[config.mk]
export PLATFORM = ihp-sg13g2
export DESIGN_NAME = hazard_controller_flat
export DESIGN_NICKNAME = d
export VERILOG_FILES = /design/src/rtl/hazard_controller_pkg.sv /design/src/rtl/hazard_controller_if.sv /design/src/rtl/hazard_controller_perf_counters.sv /design/src/rtl/hazard_controller.sv /design/src/flat_wrapper.sv
export SDC_FILE = /design/constraint.sdc
export NUM_CORES = 1
export LEC_CHECK = 0
export BUFFER_PORTS_ARGS = -buffer_cell sg13g2_buf_2
export CAP_MARGIN = 40
export CORE_MARGIN = 20
export CORE_UTILIZATION = 30
export DETAILED_ROUTE_END_ITERATION = 8
export GPL_TIMING_DRIVEN = 0
export PLACE_DENSITY = 0.46
export SLEW_MARGIN = 20
export SYNTH_ARGS = -nofsm -noshare
export SYNTH_HDL_FRONTEND = slang
export SYNTH_SLANG_ARGS = --single-unit
export TNS_END_PERCENT = 1
[constraint.sdc]
create_clock -name clk -period 1.35 [get_ports clk]
set_clock_uncertainty 0.15 [all_clocks]
set_input_delay 0.0675 -clock clk [delete_from_list [all_inputs] [get_ports clk]]
set_output_delay 0.0675 -clock clk [all_outputs]
set_load 0.02 [all_outputs]
[src/rtl/hazard_controller_pkg.sv]
// Shared pipeline definitions for the hazard controller: state encoding,
// opcode constants and register-file geometry.
package hazard_controller_pkg;

    localparam int unsigned REGISTER_DEPTH = 32;
    localparam int unsigned REG_W          = $clog2(REGISTER_DEPTH);

    localparam logic [6:0] OP_LOAD   = 7'b0000011;
    localparam logic [6:0] OP_IMM    = 7'b0010011;
    localparam logic [6:0] OP_STORE  = 7'b0100011;
    localparam logic [6:0] OP_OP     = 7'b0110011;
    localparam logic [6:0] OP_BRANCH = 7'b1100011;
    localparam logic [6:0] OP_JALR   = 7'b1100111;
    localparam logic [6:0] OP_JAL    = 7'b1101111;

    typedef logic [REG_W-1:0] reg_idx_t;

    typedef enum logic [1:0] {
        RUN,
        LOAD_BUBBLE,
        MEM_WAIT,
        FLUSH
    } hazard_state_t;

endpackage

[src/rtl/hazard_controller_if.sv]
// Pipeline-status inputs and stage-control outputs of the hazard controller.
// The slave modport is the controller's view; master is the pipeline's view.
interface hazard_controller_if;
    import hazard_controller_pkg::*;

    logic     dec_valid;
    reg_idx_t dec_rs1;
    reg_idx_t dec_rs2;
    logic     dec_uses_rs1;
    logic     dec_uses_rs2;
    logic     ex_valid;
    logic [6:0] ex_opcode;
    reg_idx_t ex_rd;
    logic     ex_redirect;
    logic     mem_load_pending;
    logic     mem_rvalid;

    logic     stall_fetch;
    logic     stall_decode;
    logic     stall_execute;
    logic     bubble_execute;
    logic     bubble_writeback;
    logic     flush_fetch;
    logic     flush_decode;
    logic     redirect_fire;
    logic     mem_timeout_error;

    modport master (
        output dec_valid, dec_rs1, dec_rs2, dec_uses_rs1, dec_uses_rs2,
        output ex_valid, ex_opcode, ex_rd, ex_redirect,
        output mem_load_pending, mem_rvalid,
        input  stall_fetch, stall_decode, stall_execute,
        input  bubble_execute, bubble_writeback,
        input  flush_fetch, flush_decode, redirect_fire, mem_timeout_error
    );

    modport slave (
        input  dec_valid, dec_rs1, dec_rs2, dec_uses_rs1, dec_uses_rs2,
        input  ex_valid, ex_opcode, ex_rd, ex_redirect,
        input  mem_load_pending, mem_rvalid,
        output stall_fetch, stall_decode, stall_execute,
        output bubble_execute, bubble_writeback,
        output flush_fetch, flush_decode, redirect_fire, mem_timeout_error
    );

endinterface

[src/rtl/hazard_controller_perf_counters.sv]
// Saturating 32-bit event counters for stall cycles, load-use bubbles and
// redirects. Only instantiated when HAZARD_PERF_COUNTERS_EN is defined.
module hazard_perf_counters (
    input  logic        clk,
    input  logic        rst,
    input  logic        i_stall_fetch,
    input  logic        i_bubble_execute,
    input  logic        i_redirect_fire,
    output logic [31:0] o_perf_stall_cycles,
    output logic [31:0] o_perf_bubbles,
    output logic [31:0] o_perf_flushes
);

    logic [31:0] r_stall_cycles;
    logic [31:0] r_bubbles;
    logic [31:0] r_flushes;

    // Count each qualifying cycle, holding at all-ones instead of wrapping.
    always_ff @(posedge clk or posedge rst) begin
        if (rst) begin
            r_stall_cycles <= '0;
            r_bubbles      <= '0;
            r_flushes      <= '0;
        end else begin
            if (i_stall_fetch && (r_stall_cycles != '1))
                r_stall_cycles <= r_stall_cycles + 32'd1;
            if (i_bubble_execute && (r_bubbles != '1))
                r_bubbles <= r_bubbles + 32'd1;
            if (i_redirect_fire && (r_flushes != '1))
                r_flushes <= r_flushes + 32'd1;
        end
    end

    assign o_perf_stall_cycles = r_stall_cycles;
    assign o_perf_bubbles      = r_bubbles;
    assign o_perf_flushes      = r_flushes;

endmodule

[src/rtl/hazard_controller.sv]
// Pipeline hazard controller: load-use bubbles, memory-wait freezes and
// multi-cycle flushes on redirects. Optional feature macro:
// HAZARD_PERF_COUNTERS_EN adds the perf_* counter outputs.
module hazard_controller
    import hazard_controller_pkg::*;
#(
    parameter int unsigned FLUSH_DEPTH = 1,
    parameter int unsigned MEM_TIMEOUT = 255
) (
    input  logic                 clk,
    input  logic                 rst,
    hazard_controller_if.slave   hz
`ifdef HAZARD_PERF_COUNTERS_EN
    ,
    output logic [31:0]          perf_stall_cycles,
    output logic [31:0]          perf_bubbles,
    output logic [31:0]          perf_flushes
`endif
);

    hazard_state_t r_state;
    hazard_state_t r_saved_state;
    hazard_state_t w_eff_state;
    hazard_state_t w_next_state;
    hazard_state_t w_next_saved;
    logic [3:0]    r_flush_cnt;
    logic [3:0]    w_next_flush_cnt;
    logic [15:0]   r_wait_cnt;
    logic          r_timeout_err;
    logic          w_mem_stall;
    logic          w_load_use;

    assign w_mem_stall = hz.mem_load_pending && !hz.mem_rvalid;

    assign w_load_use = hz.dec_valid && hz.ex_valid && (hz.ex_opcode == OP_LOAD) &&
                        (hz.ex_rd != '0) &&
                        ((hz.dec_uses_rs1 && (hz.dec_rs1 == hz.ex_rd)) ||
                         (hz.dec_uses_rs2 && (hz.dec_rs2 == hz.ex_rd)));

    // Releasing MEM_WAIT acts as the saved state in the same cycle, so a
    // deferred redirect or pending flush proceeds without an extra bubble.
    assign w_eff_state = (r_state == MEM_WAIT) ? r_saved_state : r_state;

    // Next-state and stage controls; the memory stall overrides everything.
    always_comb begin
        w_next_state        = w_eff_state;
        w_next_saved        = r_saved_state;
        w_next_flush_cnt    = r_flush_cnt;
        hz.stall_fetch      = 1'b0;
        hz.stall_decode     = 1'b0;
        hz.stall_execute    = 1'b0;
        hz.bubble_execute   = 1'b0;
        hz.bubble_writeback = 1'b0;
        hz.flush_fetch      = 1'b0;
        hz.flush_decode     = 1'b0;
        hz.redirect_fire    = 1'b0;
        if (w_mem_stall) begin
            hz.stall_fetch      = 1'b1;
            hz.stall_decode     = 1'b1;
            hz.stall_execute    = 1'b1;
            hz.bubble_writeback = 1'b1;
            w_next_state        = MEM_WAIT;
            w_next_saved        = w_eff_state;
        end else begin
            case (w_eff_state)
                RUN: begin
                    if (hz.ex_redirect) begin
                        hz.redirect_fire = 1'b1;
                        hz.flush_fetch   = 1'b1;
                        hz.flush_decode  = 1'b1;
                        if (FLUSH_DEPTH > 1) begin
                            w_next_state     = FLUSH;
                            w_next_flush_cnt = 4'(FLUSH_DEPTH - 1);
                        end
                    end else if (w_load_use) begin
                        hz.stall_fetch    = 1'b1;
                        hz.stall_decode   = 1'b1;
                        hz.bubble_execute = 1'b1;
                        w_next_state      = LOAD_BUBBLE;
                    end
                end
                LOAD_BUBBLE: w_next_state = RUN;
                FLUSH: begin
                    hz.flush_fetch  = 1'b1;
                    hz.flush_decode = 1'b1;
                    if (r_flush_cnt <= 4'd1) begin
                        w_next_state     = RUN;
                        w_next_flush_cnt = '0;
                    end else begin
                        w_next_flush_cnt = r_flush_cnt - 4'd1;
                    end
                end
                default: w_next_state = RUN;
            endcase
        end
        if (rst) begin
            hz.stall_fetch      = 1'b0;
            hz.stall_decode     = 1'b0;
            hz.stall_execute    = 1'b0;
            hz.bubble_execute   = 1'b0;
            hz.bubble_writeback = 1'b0;
            hz.flush_fetch      = 1'b0;
            hz.flush_decode     = 1'b0;
            hz.redirect_fire    = 1'b0;
        end
    end

    // State, saved-state and flush down-counter registers.
    always_ff @(posedge clk or posedge rst) begin
        if (rst) begin
            r_state       <= RUN;
            r_saved_state <= RUN;
            r_flush_cnt   <= '0;
        end else begin
            r_state       <= w_next_state;
            r_saved_state <= w_next_saved;
            r_flush_cnt   <= w_next_flush_cnt;
        end
    end

    // Load wait counter and sticky timeout flag.
    always_ff @(posedge clk or posedge rst) begin
        if (rst) begin
            r_wait_cnt    <= '0;
            r_timeout_err <= 1'b0;
        end else if (w_mem_stall) begin
            if (r_wait_cnt != '1)
                r_wait_cnt <= r_wait_cnt + 16'd1;
            if (r_wait_cnt >= 16'(MEM_TIMEOUT - 1))
                r_timeout_err <= 1'b1;
        end else begin
            r_wait_cnt <= '0;
        end
    end

    assign hz.mem_timeout_error = r_timeout_err;

`ifdef HAZARD_PERF_COUNTERS_EN
    hazard_perf_counters u_perf (
        .clk                 (clk),
        .rst                 (rst),
        .i_stall_fetch       (hz.stall_fetch),
        .i_bubble_execute    (hz.bubble_execute),
        .i_redirect_fire     (hz.redirect_fire),
        .o_perf_stall_cycles (perf_stall_cycles),
        .o_perf_bubbles      (perf_bubbles),
        .o_perf_flushes      (perf_flushes)
    );
`else
`endif

endmodule

[src/flat_wrapper.sv]
// flat-port wrapper written by rule: the top's interface ports become plain ports
module hazard_controller_flat import hazard_controller_pkg::*;
#(
    parameter int unsigned FLUSH_DEPTH = 1,
    parameter int unsigned MEM_TIMEOUT = 255
)
  (clk, rst, hz_dec_valid, hz_dec_rs1, hz_dec_rs2, hz_dec_uses_rs1, hz_dec_uses_rs2, hz_ex_valid, hz_ex_opcode, hz_ex_rd, hz_ex_redirect, hz_mem_load_pending, hz_mem_rvalid, hz_stall_fetch, hz_stall_decode, hz_stall_execute, hz_bubble_execute, hz_bubble_writeback, hz_flush_fetch, hz_flush_decode, hz_redirect_fire, hz_mem_timeout_error);
  hazard_controller_if hz_i ();
  input  logic clk;
  input  logic rst;
  input wire logic [$bits(hz_i.dec_valid)-1:0] hz_dec_valid;
  input wire logic [$bits(hz_i.dec_rs1)-1:0] hz_dec_rs1;
  input wire logic [$bits(hz_i.dec_rs2)-1:0] hz_dec_rs2;
  input wire logic [$bits(hz_i.dec_uses_rs1)-1:0] hz_dec_uses_rs1;
  input wire logic [$bits(hz_i.dec_uses_rs2)-1:0] hz_dec_uses_rs2;
  input wire logic [$bits(hz_i.ex_valid)-1:0] hz_ex_valid;
  input wire logic [$bits(hz_i.ex_opcode)-1:0] hz_ex_opcode;
  input wire logic [$bits(hz_i.ex_rd)-1:0] hz_ex_rd;
  input wire logic [$bits(hz_i.ex_redirect)-1:0] hz_ex_redirect;
  input wire logic [$bits(hz_i.mem_load_pending)-1:0] hz_mem_load_pending;
  input wire logic [$bits(hz_i.mem_rvalid)-1:0] hz_mem_rvalid;
  output wire logic [$bits(hz_i.stall_fetch)-1:0] hz_stall_fetch;
  output wire logic [$bits(hz_i.stall_decode)-1:0] hz_stall_decode;
  output wire logic [$bits(hz_i.stall_execute)-1:0] hz_stall_execute;
  output wire logic [$bits(hz_i.bubble_execute)-1:0] hz_bubble_execute;
  output wire logic [$bits(hz_i.bubble_writeback)-1:0] hz_bubble_writeback;
  output wire logic [$bits(hz_i.flush_fetch)-1:0] hz_flush_fetch;
  output wire logic [$bits(hz_i.flush_decode)-1:0] hz_flush_decode;
  output wire logic [$bits(hz_i.redirect_fire)-1:0] hz_redirect_fire;
  output wire logic [$bits(hz_i.mem_timeout_error)-1:0] hz_mem_timeout_error;
  assign hz_i.dec_valid = hz_dec_valid;
  assign hz_i.dec_rs1 = hz_dec_rs1;
  assign hz_i.dec_rs2 = hz_dec_rs2;
  assign hz_i.dec_uses_rs1 = hz_dec_uses_rs1;
  assign hz_i.dec_uses_rs2 = hz_dec_uses_rs2;
  assign hz_i.ex_valid = hz_ex_valid;
  assign hz_i.ex_opcode = hz_ex_opcode;
  assign hz_i.ex_rd = hz_ex_rd;
  assign hz_i.ex_redirect = hz_ex_redirect;
  assign hz_i.mem_load_pending = hz_mem_load_pending;
  assign hz_i.mem_rvalid = hz_mem_rvalid;
  assign hz_stall_fetch = hz_i.stall_fetch;
  assign hz_stall_decode = hz_i.stall_decode;
  assign hz_stall_execute = hz_i.stall_execute;
  assign hz_bubble_execute = hz_i.bubble_execute;
  assign hz_bubble_writeback = hz_i.bubble_writeback;
  assign hz_flush_fetch = hz_i.flush_fetch;
  assign hz_flush_decode = hz_i.flush_decode;
  assign hz_redirect_fire = hz_i.redirect_fire;
  assign hz_mem_timeout_error = hz_i.mem_timeout_error;
  hazard_controller #(.FLUSH_DEPTH(FLUSH_DEPTH), .MEM_TIMEOUT(MEM_TIMEOUT)) u_core (.clk(clk), .rst(rst), .hz(hz_i));
endmodule
### Word-level counts from Yosys, hierarchy flattened

Index checks and enable logic that the tools add are counted.

| storage, ports and cells | value |
|---|---|
| output and inout bits | 9 |
| bits in registers | 25 |
| input port bits | 31 |

| operators by class | value |
|---|---|
| add/sub/neg operators | 2 |
| equal/unequal tests | 7 |
| multiplexer cells | 25 |
| bitwise logic cells | 1 |
| order comparisons | 2 |
| reductions and logical operators | 13 |

Operators with widths:

| cell | count |
|---|---|
| two-way mux 16 bit | 2 |
| adder 16 x 1 -> 16 bit (second input constant) | 1 |
| >= comparator 16 x 8 -> 1 bit (second input constant) | 1 |
| inequality test 16 bit (second input constant) | 1 |
| two-way mux 1 bit | 15 |
| == test 5 bit | 2 |
| two-way mux 2 bit | 5 |
| == test 7 x 2 -> 1 bit (second input constant) | 1 |
| logical AND 1 bit | 7 |
| nonzero test 5 bit | 1 |
| == test 2 bit (second input constant) | 2 |
| <= comparator 4 x 1 -> 1 bit (second input constant) | 1 |
| two-way mux 4 bit | 1 |
| one-hot mux 2 bit (2 select lines) | 1 |
| AND reduction 2 bit | 2 |
| subtractor 4 x 1 -> 4 bit (second input constant) | 1 |
| zero test 2 bit | 1 |
| inequality test 2 bit (second input constant) | 1 |
| one-hot mux 1 bit (2 select lines) | 1 |
| zero test 1 bit | 1 |
| logical OR 1 bit | 1 |
| NOT 1 bit | 1 |

### Depth between registers and ports, before layout

| depth | value |
|---|---|
| depth after elaboration | 9 |
| mapped depth | 5 |
| gate-level depth less buffers | 4 |

### Worst setup path before layout

Ideal clock, no wire load.

| timing | value |
|---|---|
| path type | input to output |
| start point | input port rst |
| end point | output port hz_stall_fetch |
| slack | 52 ps |
| cell stages on the path | 4 |
| arrival time | 1,081 ps |
| path buffers | 1 |
| cell sequence | inv_1 -> nand4_1 -> o21ai_1 -> buf_1 |

| on the way | value |
|---|---|
| cells in the longest elaborated chain, start to end | 1 |

Ends and longest elaborated chain:

| item | line | source |
|---|---|---|
| from (decl) | flat_wrapper.sv:10 | `input logic rst;` |
| two-way mux 1 bit | - |  |
| to (decl) | flat_wrapper.sv:22 | `output wire logic [$bits(hz_i.stall_fetch)-1:0] hz_stall_fetch;` |

Every way passes these cells.

### Worst setup path after layout

| timing | value |
|---|---|
| start point | register u_core.r_saved_state[1] |
| end point | output port hz_bubble_execute |

| on the way | value |
|---|---|
| cells in the longest elaborated chain, start to end | 5 |

Ends and longest elaborated chain:

| item | line | source |
|---|---|---|
| from (decl) | hazard_controller.sv:22 | `hazard_state_t r_saved_state;` |
| from (signal assigned) | hazard_controller.sv:116 | `r_saved_state <= w_next_saved;` |
| two-way mux 2 bit | hazard_controller.sv:42 | `assign w_eff_state = (r_state == MEM_WAIT) ? r_saved_state : r_state;` |
| zero test 2 bit | hazard_controller.sv:65 | `case (w_eff_state)` |
| two-way mux 1 bit | hazard_controller.sv:65 |  |
| two-way mux 1 bit | hazard_controller.sv:57 | `if (w_mem_stall) begin` |
| two-way mux 1 bit | hazard_controller.sv:96 | `if (rst) begin` |
| to (decl) | flat_wrapper.sv:25 | `output wire logic [$bits(hz_i.bubble_execute)-1:0] hz_bubble_execute;` |

Every way passes these cells.

==> metrics.yaml <==
post-place-ws_ps: -15.67
io_buffers: 39
drc: 0
hold_class: "input port to flip-flop"
cp.required_ps: 1130
area_delta_synth_final_pct: 20.41
wl_metal4_um: 52
vias: 1328
yosysSeqAreaShare_pct: 45.76
overflow: 0
p_int_w: 0.001200
synthTopCellsByCount: "dfrbpq_1 (25), a21oi_1 (15), nor2_1 (11)"
path_common_cell: "buf_2"
fin_nets: 256
place.detailed.hpwl_um: 4572
path_buf_inv: 2
rows: 24
period_minus_slack_ps: 1351
routed_via_density: 5.876
synth_ff_type: "dfrbpq_1"
start_util_pct: 31.36
arrival_ps: 1130
antenna_found_initial: 0
hold_viol_final: 0
synth_area_mm2: 0.002676
clock-root-buffer: "buf_4"
metal2_length_um: 3374
synth.area.top_cells: "dfrbpq_1 (46%), a21oi_1 (5.1%), xor2_1 (4.3%), mux2_1 (3.4%), and2_1 (3.1%)"
layout-drive-gt1-share_pct: 23.45
place_inst: 216
cts_buffer_depth: 2
wl_metal3_um: 2362
globalplace.congestion: 0.5221
p_switching_w: 0.0002330
ys_ff_latch: 25
synth_largest_area_cell: "dfrbpq_1"
avgSynthCellArea_um2: 15.84
diodes: 0
grt_max_degree: 9
worst_slack_ps: -1.361
violations: "negative setup slack"
routed_wl_um: 5789
tap_cells: 0
slew_violations: 0
startpoint_type: "flip-flop"
crit_chain: "or2_1, a221oi_1, buf_2, nand3_1, nor3_2, buf_2"
core_area_mm2: 0.008535
syn-num-nets: 200
p_clk_share_pct: 21.7
synth_most_common_cell: "dfrbpq_1"
whs_ps: 13.18
fp.dieArea_mm2: 0.01808
crit_family: "simple AND/OR/NAND/NOR gates"
endpoint_kind: "output pin"
max_slew_margin_pct: 88.75
synthCells: 169
pwr-share-seq_pct: 70.1
fin_crit_sh_pct: 100.1
crit_type: "flip-flop to output pin"
critPathSlowestCell: "dfrbpq_2"
switching_share_pct: 16.25
htree_levels: 2
path_clk_slew_ps: 50
grtUsageTotal_pct: 4.565
detail-route-antenna-nets: 0
synth_top_area_share_pct: 45.76
rsz0062_at_grt: "true"
cpPeakStageDelay_ps: 200
vdd_ir_drop_max_mv: 2.653
die_x_um: 134.5
p_per_area_mw_per_mm2: 444.9
setup_viol_count_final: 1
ys_types: 29
fmax_mhz: 740.0
drv_cap: 0
drv_fanout: 0
clock-sinks: 25
drt_iter0_drc: 62
insertion_delay_ps: 200
cts_buffers: 5
grt_pass1_wl_um: 8769
leakagePower_nw: 343.5
cts_tree: "built"
yosysWarnings: 1
ios: 40
wl_per_cell_um: 25.62
die_h_um: 134.5
tightest_slew_ps: 282.1
fin_cells: 226
status: "complete, but fails checks"
path_max_fanout: 3
dr.max_layer_used: "Metal4"
pwr-share-comb_pct: 8.1
drt_first_pass_iters: 4
grt_pass1_vias: 1352
## registers in the layout (all words and copies together) (netlist names)
register / flops
u_core.r_flush_cnt: 4
u_core.hz.mem_timeout_error: 1
u_core.r_wait_cnt: 16
u_core.r_saved_state: 2
u_core.r_state: 2
## stage by stage
stage	power, W	setup TNS (ps)	utilization (%)	area, um^2
after floorplan	0.001072	0	-	2676
after global placement	0.001128	-373.9	35.50	3030
after detailed placement	0.001136	-38.88	36.18	3088
after CTS	0.001446	0	37.71	3219
after global routing	0.001482	-397.3	37.76	3222
final	0.001434	-1.361	37.76	3222
## final cells by class
cell class | instances | area [um^2]
fillers | 559 | 5313
multi-input cells | 126 | 1326
flip-flops and latches | 25 | 1227
repair buffers | 50 | 455.4
plain buffers | 8 | 76.20
clock buffers | 5 | 72.58
inverters | 9 | 48.99
clock inverters | 3 | 16.33
## path summary, 6_finish.rpt
path	slack, ps	start	end	cells past startpoint
setup / recovery	-1	u_core.r_saved_state[1]	hz_bubble_execute	6
hold / removal	10	hz_mem_rvalid	u_core.r_wait_cnt[3]	5
setup reg to reg	20	u_core.r_wait_cnt[1]	u_core.r_wait_cnt[11]	5
hold reg to reg	140	u_core.hz.mem_timeout_error	u_core.hz.mem_timeout_error	1
max in group asynchronous	470	rst	u_core.r_wait_cnt[1]	5
min in group asynchronous	40	rst	u_core.r_wait_cnt[3]	3
## worst reg2reg max path, stage by stage, from the launching register on
cell	delay [ps]
dfrbpq_1	230
and4_1	180
buf_2	120
nand3_1	200
nor3_2	150
mux2_1	200
## cell usage in the layout, fill, tap and decap left out
| cell type | instances |
|---|---|
| buf_2 | 42 |
| dfrbpq_1 | 24 |
| a21oi_1 | 15 |
| buf_1 | 13 |
| inv_1 | 12 |
| nor2_1 | 11 |
| nand2_1 | 10 |
| and2_1 | 9 |
| nand3_1 | 9 |
| o21ai_1 | 8 |
| nor3_1 | 8 |
| xor2_1 | 8 |
| nor4_1 | 7 |
| nand4_1 | 6 |
| and3_1 | 5 |
| and4_1 | 5 |
| nand2b_1 | 5 |
| mux2_1 | 5 |
| buf_4 | 5 |
| a21o_1 | 3 |
| or3_1 | 2 |
| nor3_2 | 2 |
| xnor2_1 | 2 |
| dlygate4sd3_1 | 2 |
| and4_2 | 1 |
| buf_8 | 1 |
| nor2b_1 | 1 |
| a22oi_1 | 1 |
| or2_1 | 1 |
| a221oi_1 | 1 |
| a21oi_2 | 1 |
| dfrbpq_2 | 1 |
## kinds of logic after synthesis
group                     count (synthesis)  share of synthesized area [%]
xor gates and xnor gates                 10                          5.424
DFF                                      25                          45.76
buffers and inverters                    18                          4.949
muxes                                     5                          3.390
AOI/OAI and AO/OA                        29                          10.71
and+or+nand+nor                          82                          29.76
## per-layer routing
layer   vias up  track usage [%]
Metal3       10            6.588
Metal4        0                0
Metal1      730                -
Metal2      588            12.43
Metal5        -                0
## timing repair
item,4_1_cts,5_1_grt
hold buffers,2,0
pin swaps,4,3
endpoints found under the setup margin,2,6
hold endpoints to repair,1,0
resized for setup,2,2
setup buffers,1,0
## power groups by stage
stage	clock network (W)	logic (W)	registers (W)
finish	0.000311	0.000117	0.00101
global route	0.000349	0.000128	0.00100
CTS	0.000323	0.000118	0.00101
detailed placement	0	0.000116	0.00102
global placement	0	0.000108	0.00102
floorplan	0	0.0000521	0.00102
(Power assumes the default switching activity.)
